Note: the PDK is modified. The flow below ran on ASAP7 with modified .lib files, in which the cells' delays, pin capacitances and power were randomly rescaled. The results are therefore not those of the original ASAP7. The other PDK files (.lef, .gds, wire RC) are unchanged.

File: src/rtl/sdram_arb_pkg.sv
// Shared types and widths for the SDRAM channel arbiter and its picker.
// ST_RFSH_HOLD exists only when SDRAM_ARB_RFSH_EN is defined.
package sdram_arb_pkg;

  localparam int ADDR_W = 26;
  localparam int DATA_W = 16;
  localparam int BE_W   = 2;

  typedef enum logic [2:0] {
    ST_QUIESCE,
    ST_IDLE,
    ST_ISSUE,
    ST_WAIT,
`ifdef SDRAM_ARB_RFSH_EN
    ST_DONE,
    ST_RFSH_HOLD
`else
    ST_DONE
`endif
  } arb_state_e;

endpackage

File: src/rtl/sdram_rr_picker.sv
// Combinational round-robin picker: grants the first requester above last_grant,
// wrapping modulo N. Reusable by any front end that owns its own last_grant.
module sdram_rr_picker #(
  parameter int N     = 4,
  parameter int IDX_W = (N > 1) ? $clog2(N) : 1
) (
  input  logic [N-1:0]     req,
  input  logic [IDX_W-1:0] last_grant,
  output logic             valid,
  output logic [IDX_W-1:0] grant
);

  logic [IDX_W-1:0] idx;

  // Walk from the farthest offset down so the nearest requester wins last.
  always_comb begin
    valid = |req;
    grant = '0;
    idx   = '0;
    for (int k = N; k >= 1; k--) begin
      idx = IDX_W'((int'(last_grant) + k) % N);
      if (req[idx]) grant = idx;
    end
  end

endmodule

File: src/rtl/sdram_ch_arbiter.sv
// Round-robin arbiter sharing one sdram controller channel between NUM_CLIENTS
// level-handshake clients. Optional idle-gap refresh under SDRAM_ARB_RFSH_EN.
module sdram_ch_arbiter
  import sdram_arb_pkg::*;
#(
  parameter int NUM_CLIENTS    = 4,
  parameter int QUIESCE_CYCLES = 16,
  parameter int RFSH_INTERVAL  = 480,
  parameter int RFSH_HOLD      = 8
) (
  input  logic                        clk,
  input  logic                        init,
  input  logic [NUM_CLIENTS-1:0]      cl_req,
  input  logic [NUM_CLIENTS-1:0]      cl_rnw,
  input  logic [NUM_CLIENTS*26-1:0]   cl_addr,
  input  logic [NUM_CLIENTS*16-1:0]   cl_din,
  input  logic [NUM_CLIENTS*2-1:0]    cl_be,
  output logic [NUM_CLIENTS-1:0]      cl_ack,
  output logic [15:0]                 cl_rdata,
  output logic [25:0]                 sd_addr,
  output logic [15:0]                 sd_din,
  output logic [1:0]                  sd_be,
  output logic                        sd_rnw,
  output logic                        sd_req,
  input  logic [15:0]                 sd_dout,
  input  logic                        sd_ready,
  output logic                        do_refresh
);

  localparam int IDX_W = (NUM_CLIENTS > 1) ? $clog2(NUM_CLIENTS) : 1;
  localparam int CNT_W = 16;

  if (NUM_CLIENTS < 2 || NUM_CLIENTS > 8 || QUIESCE_CYCLES < 1 || RFSH_HOLD < 1 ||
      RFSH_INTERVAL < 1 || RFSH_INTERVAL > 1023) begin : g_bad_cfg
    $error("sdram_ch_arbiter: parameter out of range");
  end

  // Client handshake: cl_req is a level held until a one-cycle cl_ack; the
  // client drops it the cycle after, otherwise the IDLE that follows re-grants it.
  arb_state_e         state_q, state_d;
  logic [CNT_W-1:0]   cnt_q, cnt_d;
  logic [IDX_W-1:0]   grant_q, grant_d;
  logic [IDX_W-1:0]   last_q, last_d;
  logic [ADDR_W-1:0]  sd_addr_q, sd_addr_d;
  logic [DATA_W-1:0]  sd_din_q, sd_din_d;
  logic [BE_W-1:0]    sd_be_q, sd_be_d;
  logic               sd_rnw_q, sd_rnw_d;
  logic               sd_req_q, sd_req_d;
  logic [DATA_W-1:0]  rdata_q, rdata_d;
  logic               pick_valid;
  logic [IDX_W-1:0]   pick_idx;

`ifdef SDRAM_ARB_RFSH_EN
  logic [9:0]         rfsh_cnt_q, rfsh_cnt_d;
  logic               do_refresh_q, do_refresh_d;
`endif

  sdram_rr_picker #(.N(NUM_CLIENTS), .IDX_W(IDX_W)) u_picker (
    .req        (cl_req),
    .last_grant (last_q),
    .valid      (pick_valid),
    .grant      (pick_idx)
  );

  always_comb begin
    state_d   = state_q;
    cnt_d     = cnt_q;
    grant_d   = grant_q;
    last_d    = last_q;
    sd_addr_d = sd_addr_q;
    sd_din_d  = sd_din_q;
    sd_be_d   = sd_be_q;
    sd_rnw_d  = sd_rnw_q;
    sd_req_d  = 1'b0;
    rdata_d   = rdata_q;
`ifdef SDRAM_ARB_RFSH_EN
    do_refresh_d = 1'b0;
    rfsh_cnt_d   = (rfsh_cnt_q == '1) ? rfsh_cnt_q : rfsh_cnt_q + 10'd1;
`endif
    case (state_q)
      // Any sd_ready seen here belongs to an access aborted by init.
      ST_QUIESCE: begin
        if (cnt_q == CNT_W'(QUIESCE_CYCLES - 1)) begin
          cnt_d   = '0;
          state_d = ST_IDLE;
        end else begin
          cnt_d = cnt_q + CNT_W'(1);
        end
      end
      ST_IDLE: begin
        if (pick_valid) begin
          grant_d   = pick_idx;
          sd_addr_d = cl_addr[int'(pick_idx)*ADDR_W +: ADDR_W];
          sd_din_d  = cl_din[int'(pick_idx)*DATA_W +: DATA_W];
          sd_be_d   = cl_be[int'(pick_idx)*BE_W +: BE_W];
          sd_rnw_d  = cl_rnw[pick_idx];
          state_d   = ST_ISSUE;
        end
`ifdef SDRAM_ARB_RFSH_EN
        else if (rfsh_cnt_q >= 10'(RFSH_INTERVAL)) begin
          do_refresh_d = 1'b1;
          rfsh_cnt_d   = '0;
          cnt_d        = '0;
          state_d      = ST_RFSH_HOLD;
        end
`endif
      end
      ST_ISSUE: begin
        sd_req_d = 1'b1;
        state_d  = ST_WAIT;
      end
      ST_WAIT: begin
        if (sd_ready) begin
          if (sd_rnw_q) rdata_d = sd_dout;
          state_d = ST_DONE;
        end else begin
          sd_req_d = 1'b1;
        end
      end
      ST_DONE: begin
        last_d  = grant_q;
        state_d = ST_IDLE;
      end
`ifdef SDRAM_ARB_RFSH_EN
      ST_RFSH_HOLD: begin
        if (cnt_q == CNT_W'(RFSH_HOLD - 1)) begin
          cnt_d   = '0;
          state_d = ST_IDLE;
        end else begin
          cnt_d = cnt_q + CNT_W'(1);
        end
      end
`endif
      default: state_d = ST_QUIESCE;
    endcase
  end

  always_ff @(posedge clk or posedge init) begin
    if (init) begin
      state_q   <= ST_QUIESCE;
      cnt_q     <= '0;
      grant_q   <= '0;
      last_q    <= IDX_W'(NUM_CLIENTS - 1);
      sd_addr_q <= '0;
      sd_din_q  <= '0;
      sd_be_q   <= '0;
      sd_rnw_q  <= 1'b0;
      sd_req_q  <= 1'b0;
      rdata_q   <= '0;
`ifdef SDRAM_ARB_RFSH_EN
      rfsh_cnt_q   <= '0;
      do_refresh_q <= 1'b0;
`endif
    end else begin
      state_q   <= state_d;
      cnt_q     <= cnt_d;
      grant_q   <= grant_d;
      last_q    <= last_d;
      sd_addr_q <= sd_addr_d;
      sd_din_q  <= sd_din_d;
      sd_be_q   <= sd_be_d;
      sd_rnw_q  <= sd_rnw_d;
      sd_req_q  <= sd_req_d;
      rdata_q   <= rdata_d;
`ifdef SDRAM_ARB_RFSH_EN
      rfsh_cnt_q   <= rfsh_cnt_d;
      do_refresh_q <= do_refresh_d;
`endif
    end
  end

  assign cl_ack   = (state_q == ST_DONE) ? (NUM_CLIENTS'(1) << grant_q) : '0;
  assign cl_rdata = rdata_q;
  assign sd_addr  = sd_addr_q;
  assign sd_din   = sd_din_q;
  assign sd_be    = sd_be_q;
  assign sd_rnw   = sd_rnw_q;
  assign sd_req   = sd_req_q;
`ifdef SDRAM_ARB_RFSH_EN
  assign do_refresh = do_refresh_q;
`else
  assign do_refresh = 1'b0;
`endif

endmodule

File: config.mk
export PLATFORM = asap7
export DESIGN_NAME = sdram_ch_arbiter
export DESIGN_NICKNAME = d
export VERILOG_FILES = /design/src/rtl/sdram_arb_pkg.sv /design/src/rtl/sdram_rr_picker.sv /design/src/rtl/sdram_ch_arbiter.sv
export SDC_FILE = /design/constraint.sdc
export NUM_CORES = 1
export LEC_CHECK = 0
export BUFFER_PORTS_ARGS = -buffer_cell BUFx2_ASAP7_75t_R
export CAP_MARGIN = 0
export CORE_MARGIN = 2
export CORE_UTILIZATION = 50
export CORNER = TC
export DETAILED_ROUTE_END_ITERATION = 10
export PLACE_DENSITY = 0.83
export RECOVER_POWER = 25
export SKIP_CTS_REPAIR_TIMING = 1
export SYNTH_ARGS = -nofsm -noshare
export SYNTH_HDL_FRONTEND = slang
export SYNTH_SLANG_ARGS = --single-unit
export TC_NLDM_LIB_FILES = /design/modified/asap7sc7p5t_AO_RVT_TT_nldm_211120.lib /design/modified/asap7sc7p5t_INVBUF_RVT_TT_nldm_220122.lib /design/modified/asap7sc7p5t_OA_RVT_TT_nldm_211120.lib /design/modified/asap7sc7p5t_SIMPLE_RVT_TT_nldm_211120.lib /design/modified/asap7sc7p5t_SEQ_RVT_TT_nldm_220123.lib
File: constraint.sdc
# times in ps, capacitances in fF
create_clock -name clk -period 660 [get_ports clk]
set_input_delay 132 -clock clk [delete_from_list [all_inputs] [get_ports clk]]
set_output_delay 132 -clock clk [all_outputs]
set_load 1 [all_outputs]
File: asap7_excerpts/config.mk
# Some lines of asap7/config.mk
# A value set with ?= is a default, which the design's own settings replace.
export DONT_USE_CELLS          = *x1p*_ASAP7* *xp*_ASAP7*
export DONT_USE_CELLS          += SDF* ICG*
export IO_PLACER_H             ?= M4
export IO_PLACER_V             ?= M5
export MIN_ROUTING_LAYER       ?= M2
export MIN_CLK_ROUTING_LAYER   ?= M4
export MAX_ROUTING_LAYER       ?= M7
File: asap7_excerpts/tech.lef
# Some lines of asap7/lef/asap7_tech_1x_201209.lef
LAYER M2
  TYPE ROUTING ;
  DIRECTION HORIZONTAL ;
  WIDTH 0.018 ;
  PITCH 0.045 0.036 ;
END M2
LAYER M3
  TYPE ROUTING ;
  DIRECTION VERTICAL ;
  PITCH 0.036 ;
  WIDTH 0.018 ;
END M3
LAYER M4
  TYPE ROUTING ;
  DIRECTION HORIZONTAL ;
  PITCH 0.048 ;
  WIDTH 0.024 ;
END M4
LAYER M5
  TYPE ROUTING ;
  DIRECTION VERTICAL ;
  PITCH 0.048 ;
  WIDTH 0.024 ;
END M5
LAYER M6
  TYPE ROUTING ;
  DIRECTION HORIZONTAL ;
  PITCH 0.064 ;
  WIDTH 0.032 ;
END M6
LAYER M7
  TYPE ROUTING ;
  DIRECTION VERTICAL ;
  PITCH 0.064 ;
  WIDTH 0.032 ;
  TYPE ROUTING ;
  DIRECTION VERTICAL ;
END M7
# Some lines of asap7/lef/asap7sc7p5t_28_R_1x_220121a.lef
SITE asap7sc7p5t
  CLASS CORE ;
  SIZE 0.054 BY 0.270 ;
END asap7sc7p5t
File: asap7_excerpts/setRC.tcl
# Some lines of asap7/setRC.tcl
# Resistance in kohm and capacitance in fF, per um of wire. Final timing uses extracted values instead.
set_layer_rc -layer M2 -resistance 4.62311E-02 -capacitance 1.84542E-01
set_layer_rc -layer M3 -resistance 3.63251E-02 -capacitance 1.53955E-01
set_layer_rc -layer M4 -resistance 2.03083E-02 -capacitance 1.89434E-01
set_layer_rc -layer M5 -resistance 1.93005E-02 -capacitance 1.71593E-01
set_layer_rc -layer M6 -resistance 1.18619E-02 -capacitance 1.76146E-01
set_layer_rc -layer M7 -resistance 1.25311E-02 -capacitance 1.47030E-01
set_wire_rc -signal -resistance 3.23151E-02 -capacitance 1.73323E-01
set_wire_rc -clock -resistance 5.13971E-02 -capacitance 1.44549E-01
File: asap7_excerpts/modified/cells.lib
/* Modified .lib (not the original ASAP7 values) */
/* Excerpt of the modified library that the flow read. It holds, for a selection of cell families,
   the type with the most instances after synthesis of run 1. It also covers part of the worst setup
   path after synthesis of run 1. Some of that path's arcs have their delay table, with only the
   index points near the path's slews and loads. Where several tables fit an arc's edges, the
   slowest sets its delay; tables that set no delay on this path are left out. Further tables are
   examples, with their first few index points only. All files have the units and conditions of the
   first. Everything else is left out. */
/* /design/modified/asap7sc7p5t_AO_RVT_TT_nldm_211120.lib (modified) */
library (asap7sc7p5t_AO_RVT_TT_nldm_211120) {
  delay_model : table_lookup;
  capacitive_load_unit (1,ff);
  leakage_power_unit : "1pW";
  time_unit : "1ps";
  voltage_unit : "1V";
  input_threshold_pct_fall : 50;
  input_threshold_pct_rise : 50;
  nom_voltage : 0.7;
  output_threshold_pct_fall : 50;
  output_threshold_pct_rise : 50;
  slew_lower_threshold_pct_fall : 10;
  slew_lower_threshold_pct_rise : 10;
  slew_upper_threshold_pct_fall : 90;
  slew_upper_threshold_pct_rise : 90;
  lu_table_template (delay_template_7x7_x1) {
    variable_1 : input_net_transition;
    variable_2 : total_output_net_capacitance;
  }
  cell (AO21x1_ASAP7_75t_R) {
    area : 0.08748;
    leakage_power () {
      value : 118.906;
    }
    pin (Y) {
      direction : output;
      function : "(A1 * A2) + (B)";
      max_capacitance : 46.08;
      timing () {
        related_pin : "A1";
        timing_sense : positive_unate;
        timing_type : combinational;
        cell_rise (delay_template_7x7_x1) {
          index_1 ("5, 10, 20");
          index_2 ("0.72, 1.44, 2.88");
          values ( \
            "18.5114, 22.1447, 28.7467", \
            "19.7414, 23.3729, 29.9689", \
            "22.0008, 25.6362, 32.2456" \
          );
        }
      }
    }
    pin (A1) {
      direction : input;
      capacitance : 0.522663;
      rise_capacitance : 0.522663;
      fall_capacitance : 0.51463;
    }
    pin (A2) {
      direction : input;
      capacitance : 0.535819;
      rise_capacitance : 0.535819;
      fall_capacitance : 0.535433;
    }
    pin (B) {
      direction : input;
      capacitance : 0.536493;
      rise_capacitance : 0.530639;
      fall_capacitance : 0.536493;
    }
  }
}
/* /design/modified/asap7sc7p5t_INVBUF_RVT_TT_nldm_220122.lib (modified) */
library (asap7sc7p5t_INVBUF_RVT_TT_nldm_211120) {
  lu_table_template (delay_template_7x7_x1) {
    variable_1 : input_net_transition;
    variable_2 : total_output_net_capacitance;
  }
  cell (BUFx2_ASAP7_75t_R) {
    area : 0.0729;
    leakage_power () {
      value : 87.3126;
    }
    pin (Y) {
      direction : output;
      function : "A";
      max_capacitance : 92.16;
      timing () {
        related_pin : "A";
        timing_sense : positive_unate;
        timing_type : combinational;
        cell_rise (delay_template_7x7_x1) {
          index_1 ("5, 10");
          index_2 ("1.44, 2.88, 5.76");
          values ( \
            "21.938, 26.2332, 33.9731", \
            "24.2409, 28.4458, 36.3276" \
          );
        }
      }
    }
    pin (A) {
      direction : input;
      capacitance : 0.65182;
      rise_capacitance : 0.65182;
      fall_capacitance : 0.651761;
    }
  }
  cell (INVx1_ASAP7_75t_R) {
    area : 0.04374;
    leakage_power () {
      value : 42.4618;
    }
    pin (Y) {
      direction : output;
      function : "!A";
      max_capacitance : 46.08;
      timing () {
        related_pin : "A";
        timing_sense : negative_unate;
        timing_type : combinational;
        cell_rise (delay_template_7x7_x1) {
          index_1 ("5, 10, 20");
          index_2 ("0.72, 1.44, 2.88");
          values ( \
            "7.25251, 10.3333, 16.3543", \
            "9.13433, 12.1967, 18.1785", \
            "12.1729, 16.032, 22.2228" \
          );
        }
      }
    }
    pin (A) {
      direction : input;
      capacitance : 0.669522;
      rise_capacitance : 0.669522;
      fall_capacitance : 0.669219;
    }
  }
}
/* /design/modified/asap7sc7p5t_OA_RVT_TT_nldm_211120.lib (modified) */
library (asap7sc7p5t_OA_RVT_TT_nldm_211120) {
  lu_table_template (delay_template_7x7_x1) {
    variable_1 : input_net_transition;
    variable_2 : total_output_net_capacitance;
  }
  power_lut_template (power_template_7x7_x1) {
    variable_1 : input_transition_time;
    variable_2 : total_output_net_capacitance;
  }
  cell (OA21x2_ASAP7_75t_R) {
    area : 0.10206;
    leakage_power () {
      value : 165.374;
    }
    pin (Y) {
      direction : output;
      function : "(A1 * B) + (A2 * B)";
      max_capacitance : 92.16;
      timing () {
        related_pin : "A1";
        timing_sense : positive_unate;
        timing_type : combinational;
        cell_rise (delay_template_7x7_x1) {
          index_1 ("5, 10");
          index_2 ("1.44, 2.88, 5.76");
          values ( \
            "23.5591, 27.6782, 34.8276", \
            "25.2578, 29.3741, 36.5147" \
          );
        }
      }
      internal_power () {
        related_pin : "B";
        when : "(!A1 * A2)";
        rise_power (power_template_7x7_x1) {
          index_1 ("5, 10");
          index_2 ("1.44, 2.88, 5.76");
          values ( \
            "0.159618, 0.167331, 0.175157", \
            "0.156215, 0.163696, 0.171722" \
          );
        }
      }
    }
    pin (A1) {
      direction : input;
      capacitance : 0.565778;
      rise_capacitance : 0.558088;
      fall_capacitance : 0.565778;
    }
    pin (A2) {
      direction : input;
      capacitance : 0.596589;
      rise_capacitance : 0.595602;
      fall_capacitance : 0.596589;
    }
    pin (B) {
      direction : input;
      capacitance : 0.584107;
      rise_capacitance : 0.584107;
      fall_capacitance : 0.576413;
    }
  }
}
/* /design/modified/asap7sc7p5t_SIMPLE_RVT_TT_nldm_211120.lib (modified) */
library (asap7sc7p5t_SIMPLE_RVT_TT_nldm_211120) {
  lu_table_template (delay_template_7x7_x1) {
    variable_1 : input_net_transition;
    variable_2 : total_output_net_capacitance;
  }
  power_lut_template (power_template_7x7_x1) {
    variable_1 : input_transition_time;
    variable_2 : total_output_net_capacitance;
  }
  cell (AND2x2_ASAP7_75t_R) {
    area : 0.08748;
    leakage_power () {
      value : 163.267;
    }
    pin (Y) {
      direction : output;
      function : "(A * B)";
      max_capacitance : 92.16;
      timing () {
        related_pin : "A";
        timing_sense : positive_unate;
        timing_type : combinational;
        cell_rise (delay_template_7x7_x1) {
          index_1 ("5, 10");
          index_2 ("1.44, 2.88, 5.76");
          values ( \
            "32.9643, 39.0429, 49.6038", \
            "35.0191, 41.0794, 51.681" \
          );
        }
      }
      internal_power () {
        related_pin : "B";
        rise_power (power_template_7x7_x1) {
          index_1 ("5, 10");
          index_2 ("1.44, 2.88, 5.76");
          values ( \
            "0.194358, 0.203157, 0.212167", \
            "0.190604, 0.199306, 0.208522" \
          );
        }
      }
    }
    pin (A) {
      direction : input;
      capacitance : 0.623491;
      rise_capacitance : 0.623491;
      fall_capacitance : 0.606433;
    }
    pin (B) {
      direction : input;
      capacitance : 0.678955;
      rise_capacitance : 0.678572;
      fall_capacitance : 0.678955;
    }
  }
  cell (NAND2x1_ASAP7_75t_R) {
    area : 0.08748;
    leakage_power () {
      value : 65.6896;
    }
    pin (Y) {
      direction : output;
      function : "(!A) + (!B)";
      max_capacitance : 46.08;
      timing () {
        related_pin : "A";
        timing_sense : negative_unate;
        timing_type : combinational;
        cell_rise (delay_template_7x7_x1) {
          index_1 ("5, 10");
          index_2 ("0.72, 1.44, 2.88");
          values ( \
            "12.5563, 16.143, 23.1386", \
            "14.6319, 18.3363, 25.3086" \
          );
        }
      }
    }
    pin (A) {
      direction : input;
      capacitance : 0.901067;
      rise_capacitance : 0.901067;
      fall_capacitance : 0.868114;
    }
    pin (B) {
      direction : input;
      capacitance : 0.901201;
      rise_capacitance : 0.899847;
      fall_capacitance : 0.901201;
    }
  }
  cell (NOR2x1_ASAP7_75t_R) {
    area : 0.08748;
    leakage_power () {
      value : 85.3453;
    }
    pin (Y) {
      direction : output;
      function : "(!A * !B)";
      max_capacitance : 46.08;
    }
    pin (A) {
      direction : input;
      capacitance : 0.981333;
      rise_capacitance : 0.944468;
      fall_capacitance : 0.981333;
    }
    pin (B) {
      direction : input;
      capacitance : 0.996836;
      rise_capacitance : 0.996836;
      fall_capacitance : 0.994416;
    }
  }
  cell (NOR2x2_ASAP7_75t_R) {
    area : 0.1458;
    pin (Y) {
      direction : output;
      function : "(!A * !B)";
      max_capacitance : 92.16;
      timing () {
        related_pin : "B";
        timing_sense : negative_unate;
        timing_type : combinational;
        cell_rise (delay_template_7x7_x1) {
          index_1 ("40, 80, 160");
          index_2 ("1.44, 2.88, 5.76");
          values ( \
            "20.0948, 26.0295, 35.4952", \
            "25.5415, 33.6949, 46.5694", \
            "32.4189, 43.3318, 60.451" \
          );
        }
      }
    }
    pin (A) {
      direction : input;
      capacitance : 1.89217;
      rise_capacitance : 1.82539;
      fall_capacitance : 1.89217;
    }
    pin (B) {
      direction : input;
      capacitance : 2.00981;
      rise_capacitance : 2.00981;
      fall_capacitance : 2.00265;
    }
  }
  cell (OR3x1_ASAP7_75t_R) {
    area : 0.08748;
    leakage_power () {
      value : 67.1748;
    }
    pin (Y) {
      direction : output;
      function : "(A) + (B) + (C)";
      max_capacitance : 46.08;
    }
    pin (A) {
      direction : input;
      capacitance : 0.68615;
      rise_capacitance : 0.68615;
      fall_capacitance : 0.683718;
    }
    pin (B) {
      direction : input;
      capacitance : 0.641552;
      rise_capacitance : 0.628422;
      fall_capacitance : 0.641552;
    }
    pin (C) {
      direction : input;
      capacitance : 0.641884;
      rise_capacitance : 0.627529;
      fall_capacitance : 0.641884;
    }
  }
  cell (OR3x2_ASAP7_75t_R) {
    area : 0.10206;
    pin (Y) {
      direction : output;
      function : "(A) + (B) + (C)";
      max_capacitance : 92.16;
      timing () {
        related_pin : "C";
        timing_sense : positive_unate;
        timing_type : combinational;
        cell_fall (delay_template_7x7_x1) {
          index_1 ("20, 40, 80");
          index_2 ("2.88, 5.76");
          values ( \
            "72.8398, 84.242", \
            "79.5147, 90.89", \
            "90.1557, 101.898" \
          );
        }
      }
    }
    pin (A) {
      direction : input;
      capacitance : 0.686094;
      rise_capacitance : 0.686094;
      fall_capacitance : 0.685232;
    }
    pin (B) {
      direction : input;
      capacitance : 0.63929;
      rise_capacitance : 0.6261;
      fall_capacitance : 0.63929;
    }
    pin (C) {
      direction : input;
      capacitance : 0.673345;
      rise_capacitance : 0.659918;
      fall_capacitance : 0.673345;
    }
  }
  cell (OR4x1_ASAP7_75t_R) {
    area : 0.10206;
    pin (Y) {
      direction : output;
      function : "(A) + (B) + (C) + (D)";
      max_capacitance : 46.08;
      timing () {
        related_pin : "A";
        timing_sense : positive_unate;
        timing_type : combinational;
        cell_fall (delay_template_7x7_x1) {
          index_1 ("40, 80");
          index_2 ("0.72, 1.44, 2.88");
          values ( \
            "69.8444, 76.81, 88.0466", \
            "84.8696, 92.0277, 104.02" \
          );
        }
      }
    }
    pin (A) {
      direction : input;
      capacitance : 0.691563;
      rise_capacitance : 0.691563;
      fall_capacitance : 0.687298;
    }
    pin (B) {
      direction : input;
      capacitance : 0.640152;
      rise_capacitance : 0.627646;
      fall_capacitance : 0.640152;
    }
    pin (C) {
      direction : input;
      capacitance : 0.635421;
      rise_capacitance : 0.622954;
      fall_capacitance : 0.635421;
    }
    pin (D) {
      direction : input;
      capacitance : 0.657989;
      rise_capacitance : 0.643559;
      fall_capacitance : 0.657989;
    }
  }
  cell (OR4x2_ASAP7_75t_R) {
    area : 0.11664;
    pin (Y) {
      direction : output;
      function : "(A) + (B) + (C) + (D)";
      max_capacitance : 92.16;
      timing () {
        related_pin : "D";
        timing_sense : positive_unate;
        timing_type : combinational;
        cell_fall (delay_template_7x7_x1) {
          index_1 ("40, 80");
          index_2 ("1.44, 2.88, 5.76, 11.52");
          values ( \
            "88.939, 97.0476, 109.774, 130.451", \
            "98.5565, 106.819, 119.762, 140.417" \
          );
        }
      }
    }
    pin (A) {
      direction : input;
      capacitance : 0.689332;
      rise_capacitance : 0.689332;
      fall_capacitance : 0.688155;
    }
    pin (B) {
      direction : input;
      capacitance : 0.639829;
      rise_capacitance : 0.626235;
      fall_capacitance : 0.639829;
    }
    pin (C) {
      direction : input;
      capacitance : 0.636056;
      rise_capacitance : 0.622856;
      fall_capacitance : 0.636056;
    }
    pin (D) {
      direction : input;
      capacitance : 0.656256;
      rise_capacitance : 0.641985;
      fall_capacitance : 0.656256;
    }
  }
  cell (OR5x2_ASAP7_75t_R) {
    area : 0.13122;
    pin (Y) {
      direction : output;
      function : "(A) + (B) + (C) + (D) + (E)";
      max_capacitance : 92.16;
      timing () {
        related_pin : "D";
        timing_sense : positive_unate;
        timing_type : combinational;
        cell_fall (delay_template_7x7_x1) {
          index_1 ("20, 40, 80, 160");
          index_2 ("1.44, 2.88, 5.76");
          values ( \
            "100.018, 108.983, 122.901", \
            "106.059, 114.994, 129.019", \
            "116.44, 125.464, 139.497", \
            "131.749, 141.122, 155.59" \
          );
        }
      }
    }
    pin (A) {
      direction : input;
      capacitance : 0.599842;
      rise_capacitance : 0.599842;
      fall_capacitance : 0.597355;
    }
    pin (B) {
      direction : input;
      capacitance : 0.544594;
      rise_capacitance : 0.531154;
      fall_capacitance : 0.544594;
    }
    pin (C) {
      direction : input;
      capacitance : 0.542455;
      rise_capacitance : 0.528778;
      fall_capacitance : 0.542455;
    }
    pin (D) {
      direction : input;
      capacitance : 0.544216;
      rise_capacitance : 0.529608;
      fall_capacitance : 0.544216;
    }
    pin (E) {
      direction : input;
      capacitance : 0.587184;
      rise_capacitance : 0.571535;
      fall_capacitance : 0.587184;
    }
  }
  cell (TIEHIx1_ASAP7_75t_R) {
    area : 0.04374;
    leakage_power () {
      value : 1.02589;
    }
    pin (H) {
      direction : output;
      function : "1";
    }
  }
  cell (XNOR2x1_ASAP7_75t_R) {
    area : 0.17496;
    pin (Y) {
      direction : output;
      function : "(A * B) + (!A * !B)";
      max_capacitance : 46.08;
      timing () {
        related_pin : "B";
        timing_sense : positive_unate;
        timing_type : combinational;
        when : "A";
        cell_rise (delay_template_7x7_x1) {
          index_1 ("20, 40, 80");
          index_2 ("0.72, 1.44, 2.88");
          values ( \
            "29.2209, 31.8176, 36.3764", \
            "33.9988, 36.7095, 41.4088", \
            "41.3042, 44.1142, 48.8846" \
          );
        }
      }
    }
    pin (A) {
      direction : input;
      capacitance : 1.79308;
      rise_capacitance : 1.7539;
      fall_capacitance : 1.79308;
    }
    pin (B) {
      direction : input;
      capacitance : 1.78929;
      rise_capacitance : 1.77642;
      fall_capacitance : 1.78929;
    }
  }
  cell (XOR2x2_ASAP7_75t_R) {
    area : 0.16038;
    leakage_power () {
      value : 291.94;
    }
    pin (Y) {
      direction : output;
      function : "(A * !B) + (!A * B)";
      max_capacitance : 92.16;
    }
    pin (A) {
      direction : input;
      capacitance : 1.08659;
      rise_capacitance : 0.990193;
      fall_capacitance : 1.08659;
    }
    pin (B) {
      direction : input;
      capacitance : 1.147;
      rise_capacitance : 1.147;
      fall_capacitance : 1.13792;
    }
  }
}
/* /design/modified/asap7sc7p5t_SEQ_RVT_TT_nldm_220123.lib (modified) */
library (asap7sc7p5t_SEQ_RVT_TT_nldm_220123) {
  lu_table_template (delay_template_7x7) {
    variable_1 : input_net_transition;
    variable_2 : total_output_net_capacitance;
  }
  power_lut_template (passive_power_template_7x1) {
    variable_1 : input_transition_time;
  }
  cell (DFFASRHQNx1_ASAP7_75t_R) {
    area : 0.37908;
    leakage_power () {
      value : 256.814;
    }
    pin (QN) {
      direction : output;
      function : "IQN";
      max_capacitance : 46.08;
      timing () {
        related_pin : "CLK";
        timing_sense : non_unate;
        timing_type : rising_edge;
        cell_fall (delay_template_7x7) {
          index_1 ("5, 10");
          index_2 ("2.88, 5.76");
          values ( \
            "104.857, 125.807", \
            "107.555, 128.504" \
          );
        }
      }
    }
    pin (CLK) {
      direction : input;
      capacitance : 0.569366;
      rise_capacitance : 0.569366;
      fall_capacitance : 0.567148;
      internal_power () {
        when : "(!D * !RESETN * !SETN * !QN)";
        rise_power (passive_power_template_7x1) {
          index_1 ("5, 10, 20");
          values ( \
            "0.18424, 0.182235, 0.178867" \
          );
        }
      }
    }
    pin (D) {
      direction : input;
      capacitance : 0.690865;
      rise_capacitance : 0.690865;
      fall_capacitance : 0.687269;
    }
    pin (RESETN) {
      direction : input;
      capacitance : 0.909942;
      rise_capacitance : 0.909942;
      fall_capacitance : 0.906909;
    }
    pin (SETN) {
      direction : input;
      capacitance : 1.32772;
      rise_capacitance : 1.32501;
      fall_capacitance : 1.32772;
    }
    ff (IQN,IQNN) {
      clear : "!SETN";
      clocked_on : "CLK";
      next_state : "!D";
      preset : "!RESETN";
    }
  }
}
The following results are with the modified .lib, not the original.
Use of the excerpt's cells after synthesis of run 1
Cells by type: AND2x2 (count 140, area of all instances 12.247 um^2); DFFASRHQNx1 (count 85, area of all instances 32.222 um^2); INVx1 (count 77, area of all instances 3.368 um^2); AO21x1 (count 66, area of all instances 5.774 um^2); OA21x2 (count 65, area of all instances 6.634 um^2); BUFx2 (count 39, area of all instances 2.843 um^2); XOR2x2 (count 9, area of all instances 1.443 um^2); NAND2x1 (count 7, area of all instances 0.612 um^2); OR3x1 (count 6, area of all instances 0.525 um^2); NOR2x1 (count 3, area of all instances 0.262 um^2); OR4x1 (count 2, area of all instances 0.204 um^2); XNOR2x1 (count 1, area of all instances 0.175 um^2); NOR2x2 (count 1, area of all instances 0.146 um^2); OR5x2 (count 1, area of all instances 0.131 um^2); OR4x2 (count 1, area of all instances 0.117 um^2); OR3x2 (count 1, area of all instances 0.102 um^2); TIEHIx1 (count 1, area of all instances 0.044 um^2); other types (17) (count 76, area of all instances 10.293 um^2); all cells (count 581, area of all instances 77.143 um^2).

Slew, load and delay along the worst setup path after synthesis of run 1
No wires, ideal clock.

Kind: reg2reg. Launch clock arrival: 0.0 ps.

Arcs: DFFASRHQNx1 (arc CLK -> QN, transitions rise -> fall, input slew 0.0 ps, load 3.58 fF, arc delay 107.2 ps, output arrival 107.2 ps); OR4x1 (arc A -> Y, transitions fall -> fall, input slew 66.4 ps, load 1.95 fF, arc delay 91.0 ps, output arrival 198.2 ps); OR3x2 (arc C -> Y, transitions fall -> fall, input slew 40.5 ps, load 4.30 fF, arc delay 85.3 ps, output arrival 283.5 ps); OR5x2 (arc D -> Y, transitions fall -> fall, input slew 43.2 ps, load 4.09 fF, arc delay 121.7 ps, output arrival 405.2 ps); OR4x2 (arc D -> Y, transitions fall -> fall, input slew 52.4 ps, load 3.14 fF, arc delay 101.2 ps, output arrival 506.4 ps); NOR2x2 (arc B -> Y, transitions fall -> rise, input slew 42.3 ps, load 1.78 fF, arc delay 21.8 ps, output arrival 528.3 ps); XNOR2x1 (arc B -> Y, transitions rise -> rise, input slew 26.6 ps, load 0.69 fF, arc delay 30.7 ps, output arrival 558.9 ps).

Data arrival time: 558.9 ps. Data required time: 621.3 ps. Slack: 62.3 ps.

The following results are with the modified .lib, not the original.
==> impl_metrics.csv, run 1 <==
group,metric,value,unit
outcome,run_status,"complete, but fails checks",
outcome,violations_in_the_final_reports,"capacitance limit, slew limit",
pwr,worst_ir_drop_on_vdd,2.95,mV
global_routing,grt_max_degree,57,
pwr,share_clk_of_total_power,0.118,
drt,routedWlPerCell,2.22,um
synth,synth_top_flop_cell,"DFFASRHQNx1_ASAP7_75t_R",
placement,detailedPlacementHpwl,1820,um
timing,finalCriticalPeriod,613,ps
global_routing,vias_in_the_first_global_route,6113,
floorplanning,start_util,0.513,
worst_setup_path,criticalPathCategory,"flip-flop to flip-flop",
drt,viasPerCell,6.54,
pwr,share_seq_of_total_power,0.247,
synth,synth_top_area_cell,"DFFASRHQNx1_ASAP7_75t_R",
final_layout,postLayoutCoreUtil,0.686,
synth,ys_seq_area_frac,0.418,
global_routing,globalRouteOverflowTotal,0,
pwr,intPower,444,uW
final_layout,area_delta_synth_final,33.5,%
floorplanning,io-pin-count,270,
clock_network,clkSlewWorstSetupHoldPaths,37,ps
clock_network,worst_skew_pair.late_latency,88,ps
pwr,combPwrFrac,0.635,
synth,asyncSetResetFlopFracSynth,1.00,
timing,ratio_of_final_minimum_period_to_clock_period,0.929,
timing,grt_setup_unrepaired,"no",
drt,drt-total-wl,2250,um
timing,finalHoldViolations,0,
worst_setup_path,worst_path_slowest_cell,"OR5x2_ASAP7_75t_R",
worst_setup_path,crit_arrival,672,ps
final_layout,drive_above_1_share,0.566,
placement,io_buffer_count,268,
global_routing,grt_first_pass_wirelength,3290,um
drt,antenna_left,0,
clock_network,clock_tree_from_tritoncts,"built",
synth,synth-compound-area-share,0.265,
synth,synthesis.area,77.1,um^2
timing,setup_violations,0,
hold_path,hp-class,"primary input to flip-flop",
synth,yosys_register_bits,85,
final_layout,insertedDiodeCount,0,
worst_setup_path,critical_path_required,718,ps
worst_setup_path,critPathCaptureType,"flip-flop",
drt,drtPass1Iterations,4,
timing,setup_total_negative_slack,0,ps
timing,tightestPinTransition,602,ps
flow_run,timing.max_cap.violations,1,
drt,detail_route.iter0.violations,222,
worst_setup_path,crit_path_start_kind,"flip-flop",
floorplanning,fp.dieW,16.4,um
synth,largest_family_of_logic_cells_by_synthesized_area,"compound AO/OA/AOI/OAI gates",
timing,max-slew-margin-rel,-0.883,
pwr,swShare,0.427,
drt,wl_m4,434,um
synth,synth_area_leaders,"DFFASRHQNx1_ASAP7_75t_R, AND2x2_ASAP7_75t_R, AO221x1_ASAP7_75t_R, OA21x2_ASAP7_75t_R, AO21x1_ASAP7_75t_R",
final_layout,filler_cell_count,822,
synth,synth_simple_gate_area_frac,0.210,
drt,route.m3.wl,865,um
placement,gp_weighted_congestion,0.585,
pwr,power.leakage,65.7,nW
final_layout,finalNonFillerCells,1011,
timing,max_clock_freq,1630,MHz
clock_network,tritoncts.num_buffers,9,
drt,route.layer.m2.wl,710,um
timing,clock_skew,6.20,ps
synth,synthesis.instances,581,
pwr,fin_total_pwr,776,uW
global_routing,grt.total_usage,0.0984,
synth,yosysWarningCount,1,
floorplanning,floorplan.rows,45,
placement,detailedPlace.worstSlack,57.8,ps
drt,dr_total_vias,6608,
clock_network,htree_depth,3,
synth,synth_fa_ha_area_frac,0,
floorplanning,design.die.area,270,um^2
synth,synth-xor-area-share,0.0251,
pwr,switchingPower,331,uW
worst_setup_path,worst-path-max-fanout,5,
worst_setup_path,timing.critical_path.slowest_cell_delay,125,ps
synth,syn-mean-instance-area,0.133,um^2
floorplanning,fp.coreArea,150,um^2
worst_setup_path,path_cells,"OR4x1 > OR3x2 > OR5x2 > OR4x2 > NOR2x2 > XNOR2x1",
timing,drv_slew,56,
placement,placed_cells_incl_taps,995,
clock_network,clockBufferDepth,2,
timing,final_worst_setup_slack,47.0,ps
synth,synth.top_cell.area_share,0.418,
final_layout,nets,1119,
synth,synth.distinct_cells,34,
clock_network,ctsRootBufferMaster,"BUFx4_ASAP7_75t_R",
floorplanning,dieHeight,16.4,um
clock_network,clock_sinks,85,
pwr,power_per_cell_area,7530,nW/um^2
drt,drc_errors,0,
==> worst paths after layout <==
kind                            start      endpoint  slack [ps]  depth (start not counted)
max                          cnt_q[1]     cnt_q[15]          47                          6
min                        sd_dout[4]   cl_rdata[4]          54                          2
max reg2reg                  cnt_q[1]     cnt_q[15]          47                          6
min reg2reg                 cnt_q[15]     cnt_q[15]          97                          1
max in group asynchronous        init  cl_rdata[11]         192                          3
min in group asynchronous        init   cl_rdata[9]         149                          2
==> power by group through the flow <==
stage	Clock, mW	Combinational [mW]	Sequential, mW
2_1_floorplan	0	0.389	0.192
4_1_cts	0.0930	0.496	0.191
5_1_grt	0.0972	0.519	0.195
6_report	0.0917	0.493	0.191
3_3_place_gp	0	0.491	0.194
3_5_place_dp	0	0.494	0.195
==> through the flow <==
stage | hold WS [ps] | cell area, um^2
finish | 54.3 | 103
global route | 46.8 | 103
CTS | 52.0 | 103
detailed placement | 100 | 101
global placement | 96.1 | 101
floorplan | 92.8 | 80.8
==> layout by cell type, fill, tap and decap left out, drive strengths merged, types with 2 or more instances in the layout <==
cell       synthesis  final
BUF               39    293
AND2             140    140
DFFASRHQN         85     85
TIEHI              1     85
INV               77     79
AO21              66     66
OA21              65     65
AO221             46     46
XOR2               9      9
NAND2              7      7
AND3               7      7
OR3                7      7
AND4               4      4
NOR2               4      4
OAI21              3      3
OR4                3      3
OR2                3      3
XNOR2              3      3
AO22               2      2
==> synth_stat cells (3+ instances only) <==
| master | count |
|---|---|
| OA21x2_ASAP7_75t_R | 65 |
| DFFASRHQNx1_ASAP7_75t_R | 85 |
| BUFx2_ASAP7_75t_R | 39 |
| AO21x1_ASAP7_75t_R | 66 |
| AND3x1_ASAP7_75t_R | 7 |
| OR3x1_ASAP7_75t_R | 6 |
| AND4x1_ASAP7_75t_R | 4 |
| NOR2x1_ASAP7_75t_R | 3 |
| AND2x2_ASAP7_75t_R | 140 |
| OAI21x1_ASAP7_75t_R | 3 |
| AO221x1_ASAP7_75t_R | 46 |
| NAND2x1_ASAP7_75t_R | 7 |
| INVx1_ASAP7_75t_R | 77 |
| XOR2x2_ASAP7_75t_R | 9 |
==> final cells by class <==
cell class,instances,area (um^2),share of cell area
Timing Repair Buffer,279,20.6,0.200
Clock buffer,14,1.62,0.0157
Inverter,77,3.37,0.0327
Sequential cell,85,32.2,0.313
Tap cell,90,2.62,0.0255
Multi-Input combinational cell,378,38.6,0.375
Clock inverter,2,0.175,0.00170
Tie cell,86,3.76,0.0365
==> sequential cells by signal (all words and copies together), names as in the netlist <==
| name | flops |
|---|---|
| cl_rdata | 16 |
| cnt_q | 16 |
| grant_q | 2 |
| last_q | 2 |
| sd_addr | 26 |
| sd_be | 2 |
| sd_din | 16 |
| sd_req | 1 |
| sd_rnw | 1 |
| state_q | 3 |
==> metal layers <==
metal | global-route usage | part of all wire | up-vias
M7 | 0 | 0 | -
M6 | 0 | 0 | 0
M5 | 0.0584 | 0.11 | 0
M4 | 0.0835 | 0.19 | 159
M3 | 0.164 | 0.38 | 553
M2 | 0.188 | 0.32 | 3362
M1 | - | - | 2534
==> cell families (layout without fill, tap and decap cells) <==
logic type | after synthesis | after routing
DFF | 85 | 85
AOI/OAI and AO/OA | 187 | 187
and+or+nand+nor | 179 | 179
xor gates and xnor gates | 12 | 12
buffers and inverters | 116 | 372
other | 2 | 86
==> critical path: cells and delay by family (launching register included) <==
kind,cells,cell delay (ps)
flops,1,119
xor+xnor,1,32
simple gates,5,431
No activity file was read; power rests on OpenSTA's default activity.
==> run 2, diff against run 1 <==
Settings changed: CORE_ASPECT_RATIO set to 1.5, RECOVER_POWER 25 to 100.
The following results are with the modified .lib, not the original.
==> impl_metrics.csv, run 2 (same netlist as run 1, synthesis figures left out) <==
group,metric,value,unit
clock_network,clkSlewWorstSetupHoldPaths,39,ps
clock_network,clockBufferDepth,2,
worst_setup_path,rr_worst_depth,6,
hold_path,hold_path_depth,2,
floorplanning,floorplan.rows,55,
global_routing,grt_max_degree,92,
worst_setup_path,worst-path-max-fanout,5,
final_layout,layout_commonest_cell,"BUFx2_ASAP7_75t_R",
pwr,share_clk_of_total_power,0.114,
worst_setup_path,crit_arrival,681,ps
worst_setup_path,critPathCaptureType,"flip-flop",
timing,max_clock_freq,1610,MHz
clock_network,htree_depth,3,
pwr,swShare,0.428,
final_layout,drive_above_1_share,0.564,
pwr,fin_total_pwr,774,uW
clock_network,clock_sinks,85,
final_layout,number_of_flip_flops_under_the_largest_register_name,26,
drt,drtPass1Iterations,4,
timing,max-slew-margin-rel,-0.865,
drt,route.layer.m2.wl,616,um
pwr,power_per_cell_area,7500,nW/um^2
final_layout,insertedDiodeCount,0,
worst_setup_path,crit_path_start_kind,"flip-flop",
worst_setup_path,timing.reg2reg.setup_slack,38,ps
final_layout,postLayoutCellArea,103,um^2
global_routing,vias_in_the_first_global_route,6305,
drt,detail_route.iter0.violations,134,
outcome,violations_in_the_final_reports,"capacitance limit, slew limit",
placement,gp_weighted_congestion,0.566,
clock_network,ctsRootBufferMaster,"BUFx4_ASAP7_75t_R",
floorplanning,start_util,0.517,
final_layout,nets,1117,
hold_path,hp-class,"primary input to flip-flop",
drt,dr_total_vias,6657,
drt,route.m3.wl,905,um
timing,clock_skew,7.46,ps
global_routing,grt.total_usage,0.0968,
placement,io_buffer_count,268,
timing,setup_total_negative_slack,0,ps
drt,antenna_left,0,
pwr,switchingPower,331,uW
floorplanning,dieHeight,19.2,um
timing,finalCriticalPeriod,622,ps
global_routing,grt_first_pass_wirelength,3300,um
global_routing,globalRouteOverflowTotal,0,
drt,viasPerCell,6.47,
hold_path,whs_endpoint,"cl_rdata[6]",
final_layout,postLayoutCoreUtil,0.691,
clock_network,clock_tree_from_tritoncts,"built",
timing,grt_setup_unrepaired,"no",
clock_network,tritoncts.num_buffers,9,
final_layout,area_delta_synth_final,33.7,%
worst_setup_path,rr_startpoint,"cnt_q[1]",
timing,ratio_of_final_minimum_period_to_clock_period,0.942,
timing,tightestPinTransition,597,ps
clock_network,worst_skew_pair.late_latency,89,ps
timing,finalHoldViolations,0,
worst_setup_path,capturing_point_of_the_worst_reg2reg_path,"cnt_q[15]",
pwr,power.leakage,65.2,nW
placement,dpl-instance-area,102,um^2
drt,wl_m4,350,um
worst_setup_path,critical_path_required,719,ps
placement,detailedPlacementHpwl,1810,um
timing,setup_violations,0,
flow_run,timing.max_cap.violations,1,
drt,drc_errors,0,
floorplanning,fp.coreArea,149,um^2
pwr,combPwrFrac,0.639,
drt,routedWlPerCell,2.16,um
pwr,intPower,442,uW
floorplanning,io-pin-count,270,
floorplanning,design.die.area,272,um^2
pwr,worst_ir_drop_on_vdd,2.77,mV
outcome,run_status,"complete, but fails checks",
pwr,share_seq_of_total_power,0.247,
timing,drv_slew,122,
hold_path,min_from,"sd_dout[6]",
worst_setup_path,criticalPathCategory,"flip-flop to flip-flop",
final_layout,final_cell_mix,"BUFx2_ASAP7_75t_R, AND2x2_ASAP7_75t_R, DFFASRHQNx1_ASAP7_75t_R, TIEHIx1_ASAP7_75t_R, INVx1_ASAP7_75t_R",
drt,drt-total-wl,2220,um
floorplanning,fp.dieW,14.1,um
## run 2: changes by cell type in the layout (fill, tap and decap cells not counted)
cell / change
BUFx16f_ASAP7_75t_R: -1
BUFx2_ASAP7_75t_R: +1
BUFx3_ASAP7_75t_R: -4
BUFx6f_ASAP7_75t_R: -1
INVx3_ASAP7_75t_R: +1
INVx5_ASAP7_75t_R: +2
OR3x1_ASAP7_75t_R: +1
OR3x2_ASAP7_75t_R: -1
## run 2: cell type report
type | instances | area [um^2]
Fill cell | 836 | 46.0
Multi-Input combinational cell | 378 | 38.6
Sequential cell | 85 | 32.2
Timing Repair Buffer | 277 | 20.3
Tie cell | 86 | 3.76
Inverter | 77 | 3.37
Tap cell | 110 | 3.21
Clock buffer | 11 | 1.15
Clock inverter | 5 | 0.452
## run 2: stage by stage
step / cells / hold WS [ps] / worst slack [ps]
finish: 1029 / 52.9 / 38.1
global route: 1029 / 45.9 / 26.9
CTS: 1029 / 50.4 / 47.1
detailed placement: 1013 / 98.1 / 57.9
global placement: 1013 / 97.2 / 62.6
floorplan: 665 / 92.8 / 53.6
## run 2: power groups by stage
stage / clock [mW] / sequential (mW) / combinational, mW
finish: 0.0879 / 0.191 / 0.495
global route: 0.0933 / 0.195 / 0.520
CTS: 0.0889 / 0.191 / 0.493
detailed placement: 0 / 0.195 / 0.492
global placement: 0 / 0.194 / 0.488
floorplan: 0 / 0.192 / 0.389
## run 2: worst max path at each step
stage,slack (ps),startpoint,depth (start not counted),to
2_1_floorplan,54,init,1,last_q[0]
3_3_place_gp,63,cnt_q[1],6,cnt_q[15]
3_5_place_dp,58,cnt_q[1],6,cnt_q[15]
4_1_cts,47,cnt_q[1],6,cnt_q[15]
5_1_grt,27,cnt_q[1],6,cnt_q[15]
6_report,38,cnt_q[1],6,cnt_q[15]
## run 2: critical path, stage by stage (launching register included)
cell,delay (ps)
DFFASRHQNx1_ASAP7_75t_R,120
OR4x1_ASAP7_75t_R,91
OR3x1_ASAP7_75t_R,89
OR5x2_ASAP7_75t_R,132
OR4x2_ASAP7_75t_R,103
NOR2x2_ASAP7_75t_R,22
XNOR2x1_ASAP7_75t_R,31
## run 2: layer usage
layer,GRT usage,vias up
M2,0.167,3367
M3,0.164,536
M1,-,2529
M5,0.0873,4
M7,0,-
M4,0.0705,219
M6,0,2
==> run 3, diff against run 2 <==
Settings changed: CELL_PAD_IN_SITES_DETAIL_PLACEMENT set to 1, CELL_PAD_IN_SITES_GLOBAL_PLACEMENT set to 1, CORE_UTILIZATION 50 to 37, PLACE_DENSITY 0.83 to 0.86.
The following results are with the modified .lib, not the original.
==> impl_metrics.csv, run 3 (same netlist as run 1, synthesis figures left out) <==
group,metric,value,unit
clock_network,worst_skew_pair.late_latency,91,ps
pwr,power_per_cell_area,7520,nW/um^2
drt,viasPerCell,6.35,
global_routing,grt.total_usage,0.0873,
hold_path,min_from,"sd_dout[1]",
drt,route.layer.m2.wl,724,um
clock_network,clockBufferDepth,2,
floorplanning,design.die.area,342,um^2
outcome,violations_in_the_final_reports,"capacitance limit, slew limit",
timing,tightestPinTransition,664,ps
timing,clock_skew,6.91,ps
drt,antenna_left,0,
pwr,power.leakage,66.1,nW
floorplanning,start_util,0.381,
worst_setup_path,rr_startpoint,"cnt_q[2]",
global_routing,grt_max_degree,92,
placement,gp_weighted_congestion,0.555,
placement,detailedPlace.worstSlack,57.4,ps
global_routing,grt_first_pass_wirelength,3700,um
final_layout,insertedDiodeCount,0,
final_layout,layout_commonest_cell,"BUFx2_ASAP7_75t_R",
final_layout,area.sequential,32.2,um^2
final_layout,multiInputGateArea,38.6,um^2
worst_setup_path,crit_arrival,680,ps
worst_setup_path,worst-path-max-fanout,5,
drt,dr_total_vias,6660,
floorplanning,io-pin-count,270,
worst_setup_path,critical_path_required,722,ps
floorplanning,floorplan.rows,64,
timing,max-slew-margin-rel,-1.08,
clock_network,tritoncts.num_buffers,9,
clock_network,ctsRootBufferMaster,"BUFx4_ASAP7_75t_R",
clock_network,clkSlewWorstSetupHoldPaths,43,ps
floorplanning,fp.dieW,15.8,um
clock_network,htree_depth,3,
final_layout,filler_cell_count,1531,
worst_setup_path,timing.reg2reg.setup_slack,42,ps
worst_setup_path,rr_worst_depth,6,
placement,detailedPlacementHpwl,2040,um
drt,drt-total-wl,2510,um
placement,io_buffer_count,268,
timing,finalCriticalPeriod,618,ps
clock_network,clock_sinks,85,
flow_run,timing.max_cap.violations,1,
worst_setup_path,crit_path_start_kind,"flip-flop",
timing,drv_slew,61,
timing,finalHoldViolations,0,
final_layout,nets,1118,
global_routing,globalRouteOverflowTotal,0,
drt,drc_errors,0,
pwr,worst_ir_drop_on_vdd,2.91,mV
timing,final_worst_setup_slack,42.1,ps
floorplanning,dieHeight,21.7,um
hold_path,hold_path_depth,2,
hold_path,whs_endpoint,"cl_rdata[1]",
drt,route.m3.wl,1070,um
outcome,run_status,"complete, but fails checks",
clock_network,clock_tree_from_tritoncts,"built",
final_layout,final_cell_mix,"BUFx2_ASAP7_75t_R, AND2x2_ASAP7_75t_R, DFFASRHQNx1_ASAP7_75t_R, TIEHIx1_ASAP7_75t_R, INVx1_ASAP7_75t_R",
timing,setup_total_negative_slack,0,ps
timing,setup_violations,0,
worst_setup_path,capturing_point_of_the_worst_reg2reg_path,"cnt_q[15]",
final_layout,area_delta_synth_final,36.1,%
drt,routedWlPerCell,2.40,um
floorplanning,fp.coreArea,202,um^2
hold_path,hp-class,"primary input to flip-flop",
final_layout,drive_above_1_share,0.563,
worst_setup_path,critPathCaptureType,"flip-flop",
drt,drtPass1Iterations,4,
final_layout,number_of_flip_flops_under_the_largest_register_name,26,
global_routing,vias_in_the_first_global_route,6568,
drt,wl_m4,384,um
drt,detail_route.iter0.violations,210,
worst_setup_path,criticalPathCategory,"flip-flop to flip-flop",
timing,grt_setup_unrepaired,"no",
timing,ratio_of_final_minimum_period_to_clock_period,0.936,
timing,max_clock_freq,1620,MHz
## run 3: cell types whose count changed in the layout (fill, tap and decap cells not counted), moves of 2 or more
cell / change
BUFx4f_ASAP7_75t_R: -2
BUFx3_ASAP7_75t_R: -2
INVx5_ASAP7_75t_R: -2
CKINVDCx5p33_ASAP7_75t_R: +3
## run 3: cell type report
cell class	count	area share
clock buffers	10	0.0118
clock inverters	6	0.0122
inverters	77	0.0321
multi-input cells	378	0.368
flip-flops and latches	85	0.307
well taps	128	0.0355
tie cells	86	0.0358
repair buffers	278	0.198
## run 3: critical path: stages, from the launching register on
cell and delay (ps):
DFFASRHQNx1_ASAP7_75t_R 119, OR4x1_ASAP7_75t_R 91, OR3x1_ASAP7_75t_R 89, OR5x2_ASAP7_75t_R 131
OR4x2_ASAP7_75t_R 103, NOR2x2_ASAP7_75t_R 22, XNOR2x1_ASAP7_75t_R 32
## run 3: how the worst max path moves through the flow
stage	startpoint	end	slack, ps
after floorplan	init	last_q[0]	54
after global placement	cnt_q[1]	cnt_q[15]	61
after detailed placement	cnt_q[1]	cnt_q[15]	57
after CTS	cnt_q[2]	cnt_q[15]	48
after global routing	cnt_q[2]	cnt_q[15]	27
final	cnt_q[2]	cnt_q[15]	42
## run 3: routing by layer
layer  share of wire  global-route usage
M7                 0                   0
M6                 0                   0
M5              0.13              0.0728
M4              0.15              0.0680
M3              0.43               0.156
M2              0.29               0.140
## run 3: report_power, final
part	internal, mW	switching [mW]
Sequential	0.162	0.0298
Combinational	0.253	0.243
Clock	0.0308	0.0711
Total	0.445	0.344
## run 3: per-stage QoR
stage | power, mW | area (um^2) | util | hold WS, ps | std cells
floorplan | 0.581 | 80.8 | - | 92.8 | 665
global placement | 0.688 | 103 | 0.507 | 99.7 | 1032
detailed placement | 0.696 | 103 | 0.507 | 102 | 1032
CTS | 0.797 | 105 | 0.519 | 43.8 | 1048
global route | 0.828 | 105 | 0.519 | 41.0 | 1048
finish | 0.790 | 105 | 0.519 | 47.1 | 1048
